This design was run with a modified .lib file in place of the original IHP SG13G2 PDK's. Gate delays, capacitances and power were changed (see the excerpt below), so these are not the results of the original IHP SG13G2. The PDK's .lef, .gds and wire RC files are unchanged.

<file path="src/rtl/multu_hilo_unit.sv">
// Sequential unsigned HI/LO multiplier: one shift-add step per cycle, the product is
// committed to HI/LO in a single update, and HI/LO are read back through dataOut.
`timescale 1ns/1ps

module multu_hilo_unit #(
  parameter int         WIDTH   = 32,
  parameter logic [5:0] F_MULTU = 6'd24,
  parameter logic [5:0] F_MFHI  = 6'd16,
  parameter logic [5:0] F_MFLO  = 6'd18
) (
  input  logic             clk,
  input  logic             rst,
  input  logic             valid,
  input  logic [5:0]       funct,
  input  logic [WIDTH-1:0] dataA,
  input  logic [WIDTH-1:0] dataB,
  output logic             busy,
  output logic             done,
  output logic [WIDTH-1:0] hi,
  output logic [WIDTH-1:0] lo,
  output logic [WIDTH-1:0] dataOut
);

  localparam int               CNT_W = (WIDTH > 1) ? $clog2(WIDTH) : 1;
  localparam logic [CNT_W-1:0] LAST  = CNT_W'(WIDTH - 1);

  typedef enum logic [1:0] {
    S_IDLE,
    S_RUN,
    S_DONE
  } state_t;

  state_t               state;
  logic [WIDTH-1:0]     mcand;
  logic [WIDTH-1:0]     mplier;
  logic [2*WIDTH-1:0]   product;
  logic [CNT_W-1:0]     count;
  logic [WIDTH:0]       sum;

  // Upper half plus multiplicand, keeping the carry so it survives the right shift.
  always_comb begin
    sum = {1'b0, product[2*WIDTH-1:WIDTH]} + {1'b0, mcand};
  end

  always_ff @(posedge clk or posedge rst) begin
    if (rst) begin
      state   <= S_IDLE;
      mcand   <= '0;
      mplier  <= '0;
      product <= '0;
      count   <= '0;
      hi      <= '0;
      lo      <= '0;
      done    <= 1'b0;
    end else begin
      done <= 1'b0;
      case (state)
        S_IDLE: begin
          if (valid && funct == F_MULTU) begin
            mcand   <= dataA;
            mplier  <= dataB;
            product <= '0;
            count   <= '0;
            state   <= S_RUN;
          end
        end
        S_RUN: begin
          if (mplier[0]) begin
            product <= {sum, product[WIDTH-1:1]};
          end else begin
            product <= {1'b0, product[2*WIDTH-1:1]};
          end
          mplier <= mplier >> 1;
          count  <= count + CNT_W'(1);
          if (count == LAST) begin
            state <= S_DONE;
          end
        end
        S_DONE: begin
          // HI and LO are written together so readers never see a half-updated product.
          hi    <= product[2*WIDTH-1:WIDTH];
          lo    <= product[WIDTH-1:0];
          done  <= 1'b1;
          state <= S_IDLE;
        end
        default: begin
          state <= S_IDLE;
        end
      endcase
    end
  end

  assign busy = (state != S_IDLE);

  always_comb begin
    dataOut = '0;
    if (funct == F_MFHI) begin
      dataOut = hi;
    end else if (funct == F_MFLO) begin
      dataOut = lo;
    end
  end

endmodule

</file>
<file path="config.mk">
export PLATFORM = ihp-sg13g2
export DESIGN_NAME = multu_hilo_unit
export DESIGN_NICKNAME = d
export VERILOG_FILES = /design/src/rtl/multu_hilo_unit.sv
export SDC_FILE = /design/constraint.sdc
export NUM_CORES = 1
export LEC_CHECK = 0
export BUFFER_PORTS_ARGS = -buffer_cell sg13g2_buf_4
export CORE_MARGIN = 20
export CORE_UTILIZATION = 62
export CTS_CLUSTER_DIAMETER = 60
export DETAILED_ROUTE_END_ITERATION = 10
export LIB_FILES = /design/modified/sg13g2_stdcell_typ_1p20V_25C.lib
export PLACE_DENSITY = 0.88
export SYNTH_ARGS = -nofsm -noshare
export SYNTH_HDL_FRONTEND = slang
export SYNTH_SLANG_ARGS = --single-unit
</file>
<file path="constraint.sdc">
create_clock -name clk -period 3.7 [get_ports clk]
set_clock_uncertainty 0.05 [all_clocks]
set_input_delay 0.37 -clock clk [delete_from_list [all_inputs] [get_ports clk]]
set_output_delay 0.37 -clock clk [all_outputs]
set_load 0.02 [all_outputs]
</file>
<file path="ihp-sg13g2_excerpts/config.mk">
# Excerpt of ihp-sg13g2/config.mk
# The design's config.mk overrides what is set with ?=.
export DONT_USE_CELLS += \
sg13g2_lgcp_1 \
sg13g2_sighold \
sg13g2_slgcp_1 \
sg13g2_dfrbp_2
export CORE_MARGIN ?= 17.5
export PLACE_DENSITY ?= 0.65
export MIN_ROUTING_LAYER    ?= Metal2
export MAX_ROUTING_LAYER    ?= Metal5
</file>
<file path="ihp-sg13g2_excerpts/tech.lef">
# Excerpt of ihp-sg13g2/lef/sg13g2_tech.lef
LAYER Metal2
  TYPE ROUTING ;
  DIRECTION VERTICAL ;
  PITCH 0.48 ;
  WIDTH 0.20 ;
END Metal2
LAYER Metal3
  TYPE ROUTING ;
  DIRECTION HORIZONTAL ;
  PITCH 0.42 ;
  WIDTH 0.20 ;
END Metal3
LAYER Metal4
  TYPE ROUTING ;
  DIRECTION VERTICAL ;
  PITCH 0.48 ;
  WIDTH 0.20 ;
END Metal4
LAYER Metal5
  TYPE ROUTING ;
  DIRECTION HORIZONTAL ;
  PITCH 0.42 ;
  WIDTH 0.20 ;
END Metal5
# Excerpt of ihp-sg13g2/lef/sg13g2_stdcell.lef
SITE CoreSite
  CLASS CORE ;
  SIZE 0.48 BY 3.78 ;
END CoreSite
</file>
<file path="ihp-sg13g2_excerpts/setRC.tcl">
# Excerpt of ihp-sg13g2/setRC.tcl
# kohm/um and pF/um, for estimates until the routed wires are extracted.
set_layer_rc -layer Metal2 -resistance 2.53519E-03 -capacitance 1.69121E-04
set_layer_rc -layer Metal3 -resistance 1.54329E-03 -capacitance 1.82832E-04
set_layer_rc -layer Metal4 -resistance 6.31424E-04 -capacitance 1.66454E-04
set_layer_rc -layer Metal5 -resistance 6.84051E-04 -capacitance 8.57431E-05
set_wire_rc -signal -resistance 2.07259E-03 -capacitance 1.73072E-04
set_wire_rc -clock -resistance 2.48603E-03 -capacitance 1.44812E-04
</file>
<file path="ihp-sg13g2_excerpts/modified/cells.lib">
/* modified .lib (not the original values) */
/* An excerpt, not the whole library; the values are the modified ones that the flow read. Cells:
   for some kinds of gate, the type with the most instances after synthesis of the first run. It
   also covers part of the worst setup path after synthesis of the first run. Some of that path's
   arcs have their delay table, with only the index points near the path's slews and loads. Of an
   arc's conditions, only those that set its delay on the path are kept. Further tables are
   examples, with their first few index points only. Other cells, attributes and tables are omitted.
   */
/* /design/modified/sg13g2_stdcell_typ_1p20V_25C.lib (modified) */
library (sg13g2_stdcell_typ_1p20V_25C) {
  delay_model : table_lookup;
  capacitive_load_unit (1,pf);
  leakage_power_unit : "1pW";
  time_unit : "1ns";
  voltage_unit : "1V";
  nom_voltage : 1.2;
  power_lut_template (POWER_7x7ds1) {
    variable_1 : input_transition_time;
    variable_2 : total_output_net_capacitance;
  }
  lu_table_template (TIMING_DELAY_7x7ds1) {
    variable_1 : input_net_transition;
    variable_2 : total_output_net_capacitance;
  }
  power_lut_template (passive_POWER_7x1ds1) {
    variable_1 : input_transition_time;
  }
  cell (sg13g2_a21oi_1) {
    area : 9.072;
    cell_leakage_power : 85.8578;
    pin (Y) {
      direction : "output";
      function : "!((A1*A2)+B1)";
      max_capacitance : 0.3;
    }
    pin (A1) {
      direction : "input";
      capacitance : 0.00226044;
      rise_capacitance : 0.00223944;
      fall_capacitance : 0.00228144;
    }
    pin (A2) {
      direction : "input";
      capacitance : 0.00228712;
      rise_capacitance : 0.00232187;
      fall_capacitance : 0.00225237;
    }
    pin (B1) {
      direction : "input";
      capacitance : 0.00215872;
      rise_capacitance : 0.0022116;
      fall_capacitance : 0.00210584;
    }
  }
  cell (sg13g2_a22oi_1) {
    area : 10.8486;
    pin (Y) {
      direction : "output";
      function : "!((A1*A2)+(B1*B2))";
      max_capacitance : 0.3;
      timing () {
        related_pin : "A2";
        timing_sense : negative_unate;
        timing_type : combinational;
        when : "(A1 * B1)";
        cell_fall (TIMING_DELAY_7x7ds1) {
          index_1 ("0.0186, 0.0966");
          index_2 ("0.001, 0.0234, 0.039");
          values ( \
            "0.0377382, 0.111815, 0.161894", \
            "0.0612855, 0.140934, 0.191326" \
          );
        }
      }
    }
    pin (A1) {
      direction : "input";
      capacitance : 0.00232771;
      rise_capacitance : 0.00231043;
      fall_capacitance : 0.00234499;
    }
    pin (A2) {
      direction : "input";
      capacitance : 0.00232177;
      rise_capacitance : 0.0023603;
      fall_capacitance : 0.00228325;
    }
    pin (B1) {
      direction : "input";
      capacitance : 0.0022784;
      rise_capacitance : 0.00238129;
      fall_capacitance : 0.00217553;
    }
    pin (B2) {
      direction : "input";
      capacitance : 0.00226154;
      rise_capacitance : 0.00230909;
      fall_capacitance : 0.002214;
    }
  }
  cell (sg13g2_and2_1) {
    area : 9.072;
    cell_leakage_power : 103.208;
    pin (X) {
      direction : "output";
      function : "(A*B)";
      max_capacitance : 0.3;
      timing () {
        related_pin : "A";
        timing_sense : positive_unate;
        timing_type : combinational;
        cell_rise (TIMING_DELAY_7x7ds1) {
          index_1 ("0.0186, 0.0966");
          index_2 ("0.001, 0.0234, 0.039");
          values ( \
            "0.0583418, 0.118872, 0.157331", \
            "0.0866687, 0.148056, 0.186447" \
          );
        }
      }
    }
    pin (A) {
      direction : "input";
      capacitance : 0.00244086;
      rise_capacitance : 0.0024426;
      fall_capacitance : 0.00243911;
    }
    pin (B) {
      direction : "input";
      capacitance : 0.00243468;
      rise_capacitance : 0.00248592;
      fall_capacitance : 0.00238343;
    }
  }
  cell (sg13g2_buf_1) {
    area : 7.2576;
    cell_leakage_power : 68.3965;
    pin (X) {
      direction : "output";
      function : "A";
      max_capacitance : 0.3;
    }
    pin (A) {
      direction : "input";
      capacitance : 0.00187861;
      rise_capacitance : 0.00190297;
      fall_capacitance : 0.00185426;
    }
  }
  cell (sg13g2_buf_8) {
    area : 23.5872;
    pin (X) {
      direction : "output";
      function : "A";
      max_capacitance : 2.4;
      timing () {
        related_pin : "A";
        timing_sense : positive_unate;
        timing_type : combinational;
        cell_rise (TIMING_DELAY_7x7ds1) {
          index_1 ("0.0186, 0.0966, 0.174");
          index_2 ("0.001, 0.1872, 0.312");
          values ( \
            "0.0519595, 0.119701, 0.160498", \
            "0.087121, 0.155956, 0.196614", \
            "0.109997, 0.180658, 0.221228" \
          );
        }
      }
    }
    pin (A) {
      direction : "input";
      capacitance : 0.0071096;
      rise_capacitance : 0.00722835;
      fall_capacitance : 0.00699086;
    }
  }
  cell (sg13g2_dfrbpq_1) {
    area : 48.9888;
    cell_leakage_power : 326.73;
    pin (Q) {
      direction : "output";
      function : "IQ";
      max_capacitance : 0.3;
      timing () {
        related_pin : "CLK";
        timing_sense : non_unate;
        timing_type : rising_edge;
        cell_rise (TIMING_DELAY_7x7ds1) {
          index_1 ("0.0186, 0.0966");
          index_2 ("0.001, 0.0234");
          values ( \
            "0.157875, 0.223772", \
            "0.195822, 0.262299" \
          );
        }
      }
    }
    pin (CLK) {
      direction : "input";
      capacitance : 0.00243732;
      rise_capacitance : 0.00261303;
      fall_capacitance : 0.00223232;
      internal_power () {
        rise_power (passive_POWER_7x1ds1) {
          index_1 ("0.0186, 0.0966, 0.174");
          values ( \
            "0.00762229, 0.00735574, 0.00737396" \
          );
        }
      }
    }
    pin (D) {
      direction : "input";
      capacitance : 0.00124927;
      rise_capacitance : 0.00124039;
      fall_capacitance : 0.00125815;
    }
    pin (RESET_B) {
      direction : "input";
      capacitance : 0.00447626;
      rise_capacitance : 0.004485;
      fall_capacitance : 0.00446897;
    }
    ff (IQ,IQN) {
      clear : "RESET_B'";
      clocked_on : "CLK";
      next_state : "D";
    }
  }
  cell (sg13g2_inv_1) {
    area : 5.4432;
    cell_leakage_power : 39.062;
    pin (Y) {
      direction : "output";
      function : "!(A)";
      max_capacitance : 0.3;
      timing () {
        related_pin : "A";
        timing_sense : negative_unate;
        timing_type : combinational;
        cell_rise (TIMING_DELAY_7x7ds1) {
          index_1 ("0.0186, 0.0966, 0.174");
          index_2 ("0.001, 0.0234, 0.039");
          values ( \
            "0.0131614, 0.054334, 0.0820077", \
            "0.0254934, 0.0815226, 0.110299", \
            "0.031654, 0.103059, 0.135192" \
          );
        }
      }
    }
    pin (A) {
      direction : "input";
      capacitance : 0.00272408;
      rise_capacitance : 0.00277324;
      fall_capacitance : 0.00267492;
    }
  }
  cell (sg13g2_mux2_1) {
    area : 18.144;
    cell_leakage_power : 182.291;
    pin (X) {
      direction : "output";
      function : "(!S*A0)+(S*A1)";
      max_capacitance : 0.3;
      timing () {
        related_pin : "A0";
        timing_sense : positive_unate;
        timing_type : combinational;
        cell_rise (TIMING_DELAY_7x7ds1) {
          index_1 ("0.0186, 0.0966, 0.174");
          index_2 ("0.001, 0.0234, 0.039");
          values ( \
            "0.0466575, 0.0883638, 0.114579", \
            "0.0676308, 0.109534, 0.135806", \
            "0.081903, 0.124333, 0.15069" \
          );
        }
      }
    }
    pin (A0) {
      direction : "input";
      capacitance : 0.00286397;
      rise_capacitance : 0.0029077;
      fall_capacitance : 0.00282022;
    }
    pin (A1) {
      direction : "input";
      capacitance : 0.00297115;
      rise_capacitance : 0.00301471;
      fall_capacitance : 0.00292759;
    }
    pin (S) {
      direction : "input";
      capacitance : 0.00520182;
      rise_capacitance : 0.00524949;
      fall_capacitance : 0.00515415;
    }
  }
  cell (sg13g2_nand2_1) {
    area : 7.2576;
    cell_leakage_power : 63.3716;
    pin (Y) {
      direction : "output";
      function : "!(A*B)";
      max_capacitance : 0.3;
      internal_power () {
        related_pin : "B";
        rise_power (POWER_7x7ds1) {
          index_1 ("0.0186, 0.0966");
          index_2 ("0.001, 0.0234");
          values ( \
            "0.00178388, 0.0019188", \
            "0.00164437, 0.00179431" \
          );
        }
      }
    }
    pin (A) {
      direction : "input";
      capacitance : 0.00253962;
      rise_capacitance : 0.00257632;
      fall_capacitance : 0.00250291;
    }
    pin (B) {
      direction : "input";
      capacitance : 0.00262075;
      rise_capacitance : 0.00272451;
      fall_capacitance : 0.00251698;
    }
  }
  cell (sg13g2_nand3_1) {
    area : 9.072;
    pin (Y) {
      direction : "output";
      function : "!(A*B*C)";
      max_capacitance : 0.3;
      timing () {
        related_pin : "B";
        timing_sense : negative_unate;
        timing_type : combinational;
        cell_fall (TIMING_DELAY_7x7ds1) {
          index_1 ("0.0186, 0.0966");
          index_2 ("0.001, 0.0234");
          values ( \
            "0.0367872, 0.130164", \
            "0.0547176, 0.153915" \
          );
        }
      }
    }
    pin (A) {
      direction : "input";
      capacitance : 0.0025342;
      rise_capacitance : 0.00256585;
      fall_capacitance : 0.00250254;
    }
    pin (B) {
      direction : "input";
      capacitance : 0.00264835;
      rise_capacitance : 0.00274112;
      fall_capacitance : 0.00255558;
    }
    pin (C) {
      direction : "input";
      capacitance : 0.00262167;
      rise_capacitance : 0.00272822;
      fall_capacitance : 0.00251512;
    }
  }
  cell (sg13g2_nor2_1) {
    area : 7.2576;
    cell_leakage_power : 32.3402;
    pin (Y) {
      direction : "output";
      function : "!(A+B)";
      max_capacitance : 0.3;
      timing () {
        related_pin : "A";
        timing_sense : negative_unate;
        timing_type : combinational;
        cell_rise (TIMING_DELAY_7x7ds1) {
          index_1 ("0.0186, 0.0966");
          index_2 ("0.001, 0.0234");
          values ( \
            "0.0411089, 0.169459", \
            "0.0642984, 0.199959" \
          );
        }
      }
    }
    pin (A) {
      direction : "input";
      capacitance : 0.00276702;
      rise_capacitance : 0.00274108;
      fall_capacitance : 0.00279295;
    }
    pin (B) {
      direction : "input";
      capacitance : 0.00265634;
      rise_capacitance : 0.00272342;
      fall_capacitance : 0.00258926;
    }
  }
  cell (sg13g2_o21ai_1) {
    area : 9.072;
    cell_leakage_power : 88.648;
    pin (Y) {
      direction : "output";
      function : "!((A1+A2)*B1)";
      max_capacitance : 0.3;
      timing () {
        related_pin : "A1";
        timing_sense : negative_unate;
        timing_type : combinational;
        cell_fall (TIMING_DELAY_7x7ds1) {
          index_1 ("0.0966, 0.174, 0.3294");
          index_2 ("0.001, 0.0234, 0.039");
          values ( \
            "0.0739443, 0.178321, 0.244152", \
            "0.0907849, 0.208361, 0.276794", \
            "0.112585, 0.257094, 0.333251" \
          );
        }
      }
      internal_power () {
        related_pin : "B1";
        rise_power (POWER_7x7ds1) {
          index_1 ("0.0186, 0.0966, 0.174");
          index_2 ("0.001, 0.0234");
          values ( \
            "0.00136365, 0.00177718", \
            "0.00124016, 0.00158713", \
            "0.00135955, 0.00147065" \
          );
        }
      }
    }
    pin (A1) {
      direction : "input";
      capacitance : 0.00276467;
      rise_capacitance : 0.00284063;
      fall_capacitance : 0.00268871;
    }
    pin (A2) {
      direction : "input";
      capacitance : 0.00273929;
      rise_capacitance : 0.00289258;
      fall_capacitance : 0.002586;
    }
    pin (B1) {
      direction : "input";
      capacitance : 0.0026319;
      rise_capacitance : 0.00270569;
      fall_capacitance : 0.0025581;
    }
  }
  cell (sg13g2_or2_1) {
    area : 9.072;
    cell_leakage_power : 51.7028;
    pin (X) {
      direction : "output";
      function : "(A+B)";
      max_capacitance : 0.3;
    }
    pin (A) {
      direction : "input";
      capacitance : 0.001975;
      rise_capacitance : 0.00196744;
      fall_capacitance : 0.00198255;
    }
    pin (B) {
      direction : "input";
      capacitance : 0.0018377;
      rise_capacitance : 0.00187917;
      fall_capacitance : 0.00179622;
    }
  }
  cell (sg13g2_or4_1) {
    area : 14.5152;
    pin (X) {
      direction : "output";
      function : "(A+B+C+D)";
      max_capacitance : 0.3;
      timing () {
        related_pin : "C";
        timing_sense : positive_unate;
        timing_type : combinational;
        cell_fall (TIMING_DELAY_7x7ds1) {
          index_1 ("0.0186, 0.0966");
          index_2 ("0.001, 0.0234, 0.039");
          values ( \
            "0.157926, 0.240233, 0.279938", \
            "0.182272, 0.265186, 0.30473" \
          );
        }
      }
    }
    pin (A) {
      direction : "input";
      capacitance : 0.00207028;
      rise_capacitance : 0.00208082;
      fall_capacitance : 0.00205974;
    }
    pin (B) {
      direction : "input";
      capacitance : 0.00199772;
      rise_capacitance : 0.0020258;
      fall_capacitance : 0.00196965;
    }
    pin (C) {
      direction : "input";
      capacitance : 0.00197151;
      rise_capacitance : 0.0020123;
      fall_capacitance : 0.00193074;
    }
    pin (D) {
      direction : "input";
      capacitance : 0.00190583;
      rise_capacitance : 0.00198926;
      fall_capacitance : 0.00182241;
    }
  }
  cell (sg13g2_xnor2_1) {
    area : 14.5152;
    cell_leakage_power : 128.546;
    pin (Y) {
      direction : "output";
      function : "!(A^B)";
      max_capacitance : 0.3;
    }
    pin (A) {
      direction : "input";
      capacitance : 0.00449743;
      rise_capacitance : 0.00452398;
      fall_capacitance : 0.00447088;
    }
    pin (B) {
      direction : "input";
      capacitance : 0.00407065;
      rise_capacitance : 0.00408769;
      fall_capacitance : 0.00405361;
    }
  }
  cell (sg13g2_xor2_1) {
    area : 14.5152;
    pin (X) {
      direction : "output";
      function : "(A^B)";
      max_capacitance : 0.3;
      timing () {
        related_pin : "B";
        timing_sense : positive_unate;
        timing_type : combinational;
        when : "!A";
        cell_fall (TIMING_DELAY_7x7ds1) {
          index_1 ("0.0186, 0.0966");
          index_2 ("0.001, 0.0234, 0.039");
          values ( \
            "0.0769163, 0.134782, 0.168214", \
            "0.106569, 0.165807, 0.199525" \
          );
        }
      }
    }
    pin (A) {
      direction : "input";
      capacitance : 0.00459622;
      rise_capacitance : 0.00465092;
      fall_capacitance : 0.0045415;
    }
    pin (B) {
      direction : "input";
      capacitance : 0.00410849;
      rise_capacitance : 0.00417342;
      fall_capacitance : 0.00404356;
    }
  }
}
</file>
Results with the modified .lib:
# Cells and area after synthesis of the first run, for the excerpt's cell types
[synth_cell_usage]
columns = ["cell", "count", "total_area_um2"]
rows = [
  ["dfrbpq_1", 200, 9797.8],
  ["o21ai_1", 170, 1542.2],
  ["nand2_1", 142, 1030.6],
  ["buf_1", 111, 805.6],
  ["a21oi_1", 88, 798.3],
  ["and2_1", 81, 734.8],
  ["nor2_1", 80, 580.6],
  ["nand3_1", 65, 589.7],
  ["inv_1", 58, 315.7],
  ["mux2_1", 47, 852.8],
  ["xnor2_1", 29, 420.9],
  ["xor2_1", 17, 246.8],
  ["a22oi_1", 14, 151.9],
  ["or2_1", 10, 90.7],
  ["buf_8", 2, 47.2],
  ["or4_1", 1, 14.5],
  ["other types (15)", 105, 1192.1],
  ["all cells", 1220, 19212.2],
]

# Worst setup path after synthesis of the first run, arc by arc
# Ideal clock, no wire load.
[synth_path_start]
path_type = "register to register"
launch_clk_at_ns = 0.0000
[synth_path_arcs]
columns = ["cell", "arc", "edge_in_out", "input_transition_ns", "fanout", "output_load_pF", "cell_delay_ns"]
rows = [
  ["dfrbpq_1", "CLK -> Q", "rise -> rise", 0.0000, 1, 0.0072, 0.1671],
  ["buf_8", "A -> X", "rise -> rise", 0.0415, 5, 0.0152, 0.0675],
  ["a22oi_1", "A2 -> Y", "rise -> fall", 0.0207, 2, 0.0052, 0.0522],
  ["o21ai_1", "A2 -> Y", "fall -> rise", 0.0490, 4, 0.0134, 0.1604],
  ["a21oi_2", "A1 -> Y", "rise -> fall", 0.1700, 3, 0.0066, 0.0747],
  ["or4_1", "C -> X", "fall -> fall", 0.0502, 1, 0.0029, 0.1749],
  ["buf_4", "A -> X", "fall -> fall", 0.0398, 7, 0.0168, 0.0778],
  ["a21o_1", "A1 -> X", "fall -> fall", 0.0266, 2, 0.0048, 0.0825],
  ["a221oi_1", "A1 -> Y", "fall -> rise", 0.0258, 2, 0.0069, 0.1268],
  ["o21ai_1", "A1 -> Y", "rise -> fall", 0.1210, 4, 0.0117, 0.1312],
  ["o21ai_1", "A2 -> Y", "fall -> rise", 0.0964, 2, 0.0049, 0.1173],
  ["a21o_1", "A2 -> X", "rise -> rise", 0.0953, 1, 0.0027, 0.0958],
  ["nand3_1", "B -> Y", "rise -> fall", 0.0222, 1, 0.0040, 0.0503],
  ["xor2_1", "B -> X", "fall -> fall", 0.0472, 1, 0.0026, 0.0919],
  ["o21ai_1", "A2 -> Y", "fall -> rise", 0.0411, 1, 0.0012, 0.0694],
]
[synth_capture]
arrival_time_ns = 1.5398
t_required_ns = 3.5215
setup_slack_ns = 1.9817

Results with the modified .lib:
==> flow_metrics.env, run 1 <==
export IMPL_synth_area_leaders="dfrbpq_1 (51%), o21ai_1 (8.0%), nand2_1 (5.4%)"
export IMPL_antenna_found_initial=0
export IMPL_drc=0
export IMPL_synth_avg_cell_area_um2=15.75
export IMPL_cts_buffer_depth=3
export IMPL_yosysTopAreaCellShare=0.5100
export IMPL_wl_metal4_um=2020
export IMPL_period_share=0.5528
export IMPL_cts_clk_slew_worst_paths_ns=0.03
export IMPL_yosysTopAreaCell="dfrbpq_1"
export IMPL_p_leak_nw=340.7
export IMPL_coreArea_um2=29880
export IMPL_via_count=9455
export IMPL_cp_arrival_ns=1.63
export IMPL_hold_violations=0
export IMPL_n_fill_cell=1204
export IMPL_cts_hold_buf=0
export IMPL_synthCells=1220
export IMPL_clk_latency_ns=0.33
export IMPL_status="finished, violations left"
export IMPL_grt_usage=0.1138
export IMPL_h_tree_depth=5
export IMPL_grt_pass1_vias=9198
export IMPL_num_io_pins=171
export IMPL_initialDrtViolationCount=601
export IMPL_crit_path_frequent_cell="buf_1"
export IMPL_final_max_slew_violation_count=0
export IMPL_tns_ns=0
export IMPL_die_h_um=216.0
export IMPL_max_stage_delay_ns=0.25
export IMPL_metal3_length_um=17160
export IMPL_io_buffers=170
export IMPL_ff_latch_area_um2=9798
export IMPL_hold_path_depth=2
export IMPL_cp_end_kind="primary output"
export IMPL_drtPass1Iterations=5
export IMPL_synth_nets=1293
export IMPL_cp_slowest_cell="nor4_1"
export IMPL_cts_setup_buffers=0
export IMPL_cts_resized_gates=0
export IMPL_metal2Wirelength_um=21470
export IMPL_die_area_um2=46670
export IMPL_cts_buffers_inserted=49
export IMPL_diodes=0
export IMPL_yosysWarnings=1
export IMPL_period_minus_slack_ns=2.045
export IMPL_n_tap_cell=0
export IMPL_synthToLayoutAreaGrowth_pct=20.75
export IMPL_worst_slew_pin_slew_ns=0.2878
export IMPL_final_cell_mix="dfrbpq_1 (200), o21ai_1 (170), buf_4 (170)"
export IMPL_final_util=0.7763
export IMPL_initial_core_util=0.6429
export IMPL_ant_nets=0
export IMPL_ys_seq_area_frac=0.5100
export IMPL_totalPowerFinal_mw=6.610
export IMPL_grt_start_max_net_pins=17
export IMPL_rsz0062_at_grt="false"
export IMPL_viasPerCell=6.512
export IMPL_power_density_nw_per_um2=284.9
export IMPL_r2r_start="product[33]"
export IMPL_cp_start_kind="primary input"
export IMPL_multi_input_area_um2=8127
export IMPL_routed_wl_um=40670
export IMPL_cp_top_family="buffers and inverters"
export IMPL_ys_seq_elements=200
export IMPL_crit_path_cell_trace="buf_4 > inv_1 > nor4_1 > nand2b_1 > buf_1 > buf_1 > buf_1 > nor2_1 > buf_4"
export IMPL_cts_root_buf="buf_8"
export IMPL_hold_end="mcand[11]"
export IMPL_holdWs_ns=0.1358
export IMPL_dp_cells=1395
export IMPL_fmax_mhz=488.9
export IMPL_min_delay_start="dataA[11]"
export IMPL_globalRouteOverflowTotal=0
export IMPL_final_common_cell="dfrbpq_1"
export IMPL_drv_fanout=1
export IMPL_cts_num_sinks=200
export IMPL_rrSetupSlack_ns=1.68
export IMPL_cts_tree="done"
export IMPL_cp_max_fo=8
export IMPL_violations="max-fanout violations"
export IMPL_synth_area_um2=19210
export IMPL_worst_r2r_cell_count=12
export IMPL_drv_cap=0
export IMPL_vdd_drop_max_v=0.003313
export IMPL_gp_congestion=0.6098
export IMPL_cp_required_ns=3.28
export IMPL_rr_endpoint="product[55]"
export IMPL_cp_num_buf_inv=6
export IMPL_grt_pass1_wl_um=63030
export IMPL_hpwl_um=31360
export IMPL_drive_gt1_frac=0.1536
export IMPL_critical_path_class="in2out"
export IMPL_setup_violations=0
export IMPL_routedWlPerCell_um=28.01
export IMPL_hold_class="in2reg"
export IMPL_fp_row_count=45
export IMPL_max_slew_margin=0.8852
export IMPL_layout_cells_non_filler=1452
export IMPL_yosysUniqueCellTypes=31
export IMPL_nNetsFinal=1519
export IMPL_die_x_um=216.0
[where the power goes]
part	total [mW]	switching, mW	internal, mW
logic	1.80	1.07	0.723
registers	3.23	0.463	2.77
clock network	1.58	0.588	0.990
[routing by layer]
metal / vias up / GRT usage / part of all wire
Metal4: 6 / 0.003184 / 0.050
Metal2: 4373 / 0.2969 / 0.53
Metal1: 4706 / - / -
Metal5: - / 0 / 0.00034
Metal3: 370 / 0.1699 / 0.42
[worst max path at each step]
stage                      startpoint     endpoint  slack (ns)  depth (start not counted)
final                        funct[4]   dataOut[3]        1.65                          9
after global placement       funct[4]    mcand[12]        1.77                          9
after global routing      product[33]  product[63]        1.46                         12
after detailed placement     funct[4]    mcand[13]        1.72                          9
after floorplan                   rst     count[0]        1.14                          1
after CTS                    funct[4]   dataOut[7]        1.68                          9
[final cells by class]
class / instances / share of cell area
inverter: 58 / 0.01361
timing repair buffer: 300 / 0.1470
clock inverter: 8 / 0.001877
clock buffer: 49 / 0.06484
sequential: 200 / 0.4223
multi-input combinational: 837 / 0.3503
[through the flow]
stage,worst slack (ns),cell area (um^2)
2_1_floorplan,1.138,19210
3_3_place_gp,1.766,21650
3_5_place_dp,1.717,21650
4_1_cts,1.685,23200
5_1_grt,1.459,23200
6_report,1.655,23200
[sequential cells by signal (all words and copies together) (netlist names)]
register	flops
product	64
state	2
done	1
lo	32
mcand	32
mplier	32
hi	32
count	5
[cells by family (layout without fill, tap and decap cells)]
family                    after synthesis  in the layout  synth area share
AOI/OAI and AO/OA                     299            299            0.1486
xor gates and xnor gates               46             46           0.03475
buffers and inverters                 183            415           0.06705
DFF                                   200            200            0.5100
and+or+nand+nor                       445            445            0.1952
muxes                                  47             47           0.04439
[cells in the mapped netlist]
| library cell | count |
|---|---|
| nor2_1 | 80 |
| nor4_1 | 7 |
| a22oi_1 | 14 |
| a221oi_1 | 8 |
| buf_4 | 2 |
| nor2_2 | 1 |
| nand3b_1 | 11 |
| or2_1 | 10 |
| inv_1 | 58 |
| a21oi_2 | 3 |
| xnor2_1 | 29 |
| or4_1 | 1 |
| and2_1 | 81 |
| nor3_1 | 12 |
| nand2b_1 | 7 |
| a21o_1 | 16 |
| mux2_1 | 47 |
| dfrbpq_1 | 200 |
| buf_1 | 111 |
| o21ai_1 | 170 |
| nor2b_1 | 9 |
| xor2_1 | 17 |
| nand2_1 | 142 |
| or3_1 | 3 |
| buf_2 | 10 |
| nand4_1 | 9 |
| buf_8 | 2 |
| a21oi_1 | 88 |
| and3_1 | 5 |
| and4_1 | 2 |
| nand3_1 | 65 |
Power figures use the tool's default switching activity.
==> inputs of run 2 (changes only) <==
--- a/config.mk
+++ b/config.mk
@@ -7,11 +7,11 @@
 export LEC_CHECK = 0
 export BUFFER_PORTS_ARGS = -buffer_cell sg13g2_buf_4
 export CORE_MARGIN = 20
-export CORE_UTILIZATION = 62
+export CORE_UTILIZATION = 52
 export CTS_CLUSTER_DIAMETER = 60
 export DETAILED_ROUTE_END_ITERATION = 10
 export LIB_FILES = /design/modified/sg13g2_stdcell_typ_1p20V_25C.lib
-export PLACE_DENSITY = 0.88
+export PLACE_DENSITY = 0.78
 export SYNTH_ARGS = -nofsm -noshare
 export SYNTH_HDL_FRONTEND = slang
 export SYNTH_SLANG_ARGS = --single-unit
==> constraint.sdc (replaced) <==
create_clock -name clk -period 1.72 [get_ports clk]
set_clock_uncertainty 0.05 [all_clocks]
set_input_delay 0.172 -clock clk [delete_from_list [all_inputs] [get_ports clk]]
set_output_delay 0.172 -clock clk [all_outputs]
set_load 0.02 [all_outputs]
Results with the modified .lib:
==> flow_metrics.env, run 2 (synthesized netlist as in run 1, its figures left out) <==
export IMPL_cts_buffer_depth=3
export IMPL_critical_path_class="reg2reg"
export IMPL_io_buffers=170
export IMPL_fmax_mhz=527.8
export IMPL_n_fill_cell=1672
export IMPL_largest_reg_flops=64
export IMPL_cts_root_buf="buf_8"
export IMPL_cts_num_sinks=200
export IMPL_max_stage_delay_ns=0.22
export IMPL_crit_path_frequent_cell="o21ai_1"
export IMPL_worst_slew_pin_slew_ns=0.4515
export IMPL_dp_cells=1458
export IMPL_via_count=9791
export IMPL_crit_path_cell_trace="a22oi_1 > o21ai_1 > buf_1 > a21oi_2 > or4_1 > buf_2 > buf_1 > nand4_1 > a22oi_1 > o21ai_1 > a21oi_1 > o21ai_1 > xor2_1 > a21o_1 > nand3_1"
export IMPL_period_share=1.101
export IMPL_final_max_slew_violation_count=0
export IMPL_ff_latch_area_um2=9809
export IMPL_power_density_nw_per_um2=589.2
export IMPL_final_common_cell="buf_1"
export IMPL_grt_start_max_net_pins=17
export IMPL_cp_slowest_cell="or4_1"
export IMPL_setup_violations=16
export IMPL_cp_end_kind="flop"
export IMPL_violations="max-fanout violations, negative setup slack"
export IMPL_p_clk_frac=0.232
export IMPL_ant_nets=0
export IMPL_drv_cap=0
export IMPL_antenna_found_initial=0
export IMPL_period_minus_slack_ns=1.895
export IMPL_cp_start_kind="flop"
export IMPL_h_tree_depth=5
export IMPL_initialDrtViolationCount=514
export IMPL_die_x_um=232.2
export IMPL_metal3_length_um=18160
export IMPL_die_h_um=232.2
export IMPL_drive_gt1_frac=0.1667
export IMPL_vdd_drop_max_v=0.008512
export IMPL_hold_violations=0
export IMPL_p_sw_frac=0.3202
export IMPL_p_leak_nw=491.9
export IMPL_nNetsFinal=1663
export IMPL_wl_metal4_um=2476
export IMPL_n_tap_cell=0
export IMPL_rsz0062_at_grt="true"
export IMPL_drtPass1Iterations=5
export IMPL_cp_arrival_ns=2.04
export IMPL_grt_pass1_wl_um=64400
export IMPL_grt_pass1_vias=9458
export IMPL_grt_usage=0.1011
export IMPL_hpwl_um=32260
export IMPL_cts_buffers_inserted=49
export IMPL_routedWlPerCell_um=26.62
export IMPL_cp_required_ns=1.87
export IMPL_top_layer_used="Metal5"
export IMPL_num_io_pins=171
export IMPL_drv_fanout=1
export IMPL_totalPowerFinal_mw=14.56
export IMPL_gp_congestion=0.5769
export IMPL_cp_max_fo=4
export IMPL_multi_input_area_um2=8201
export IMPL_setup_ws_ns=-0.1746
export IMPL_synthToLayoutAreaGrowth_pct=28.65
export IMPL_layout_cells_non_filler=1596
export IMPL_clk_latency_ns=0.32
export IMPL_cts_tree="done"
export IMPL_largest_register="product"
export IMPL_seqPwrFrac=0.468
export IMPL_status="finished, violations left"
export IMPL_cts_clk_slew_worst_paths_ns=0.03
export IMPL_viasPerCell=6.135
export IMPL_coreArea_um2=36290
export IMPL_initial_core_util=0.5295
export IMPL_metal2Wirelength_um=21840
export IMPL_holdWs_ns=0.02288
export IMPL_die_area_um2=53920
export IMPL_hold_class="in2reg"
export IMPL_final_cell_mix="buf_1 (220), dfrbpq_1 (194), buf_4 (171)"
export IMPL_p_sw_mw=4.664
export IMPL_max_slew_margin=0.8199
export IMPL_diodes=0
export IMPL_drc=0
export IMPL_routed_wl_um=42490
export IMPL_globalRouteOverflowTotal=0
export IMPL_fp_row_count=50
export IMPL_p_comb_frac=0.300
export IMPL_internal_power_mw=9.900
run 2: changes by cell type in the layout (fill, tap and decap cells not counted), moves of 5 or more:
cell | before | now
buf_1 | 130 | 220
dlygate4sd3_1 | 0 | 33
buf_2 | 0 | 17
dfrbpq_1 | 200 | 194
dfrbpq_2 | 0 | 6
nor2_1 | 80 | 75
nor2_2 | 1 | 6
run 2: path summary, 6_finish.rpt:
kind | slack, ns | to | from | depth (start not counted)
min in group asynchronous | 0.05 | mplier[22] | rst | 2
min | 0.02 | mplier[13] | dataB[13] | 4
max reg2reg | -0.17 | product[57] | product[33] | 15
max in group asynchronous | 0.99 | mplier[2] | rst | 5
max | -0.17 | product[57] | product[33] | 15
min reg2reg | 0.22 | mplier[11] | mplier[12] | 2
run 2: layer usage:
layer,global-route usage,vias up
Metal4,0.007179,6
Metal5,0,-
Metal2,0.2550,4434
Metal3,0.1541,355
Metal1,-,4996
run 2: worst max-delay path, delay by kind of cell (launching register included):
kind | cells | cell delay (ns)
flip-flops | 1 | 0.19
XOR/XNOR | 1 | 0.14
AO/OA/AOI/OAI | 8 | 0.83
buffers and inverters | 3 | 0.28
AND/OR/NAND/NOR | 3 | 0.29
run 2: power by group through the flow:
stage,combinational [mW],clock [mW],sequential [mW]
final,4.36,3.38,6.82
after global routing,4.83,3.61,6.97
after CTS,4.21,3.41,6.81
after detailed placement,4.01,0,6.83
after global placement,3.88,0,6.79
after floorplan,2.46,0,6.66
run 2: timing repair:
item,in CTS,in global routing
setup buffers,46,17
resized for setup,14,24
pin swaps,11,25
endpoints found under the setup margin,9,22
hold buffers,33,0
endpoints found under the hold margin,33,0
run 2: layout make-up:
| type | count | share of cell area |
|---|---|---|
| clock buffers | 49 | 0.06085 |
| clock inverters | 8 | 0.001762 |
| inverters | 58 | 0.01285 |
| multi-input cells | 837 | 0.3318 |
| flip-flops and latches | 200 | 0.3968 |
| repair buffers | 444 | 0.1959 |
run 2: metrics by stage:
step                      setup WS (ns)  TNS (ns)  cell area (um^2)  utilization
after global placement         -0.01248  -0.01928             22120       0.6097
after CTS                      -0.05359   -0.2118             24610       0.6782
after global routing            -0.2827    -4.090             24720       0.6812
after detailed placement       -0.07860   -0.1369             22120       0.6097
final                           -0.1746    -1.618             24720       0.6812
after floorplan                0.001743         0             19210            -
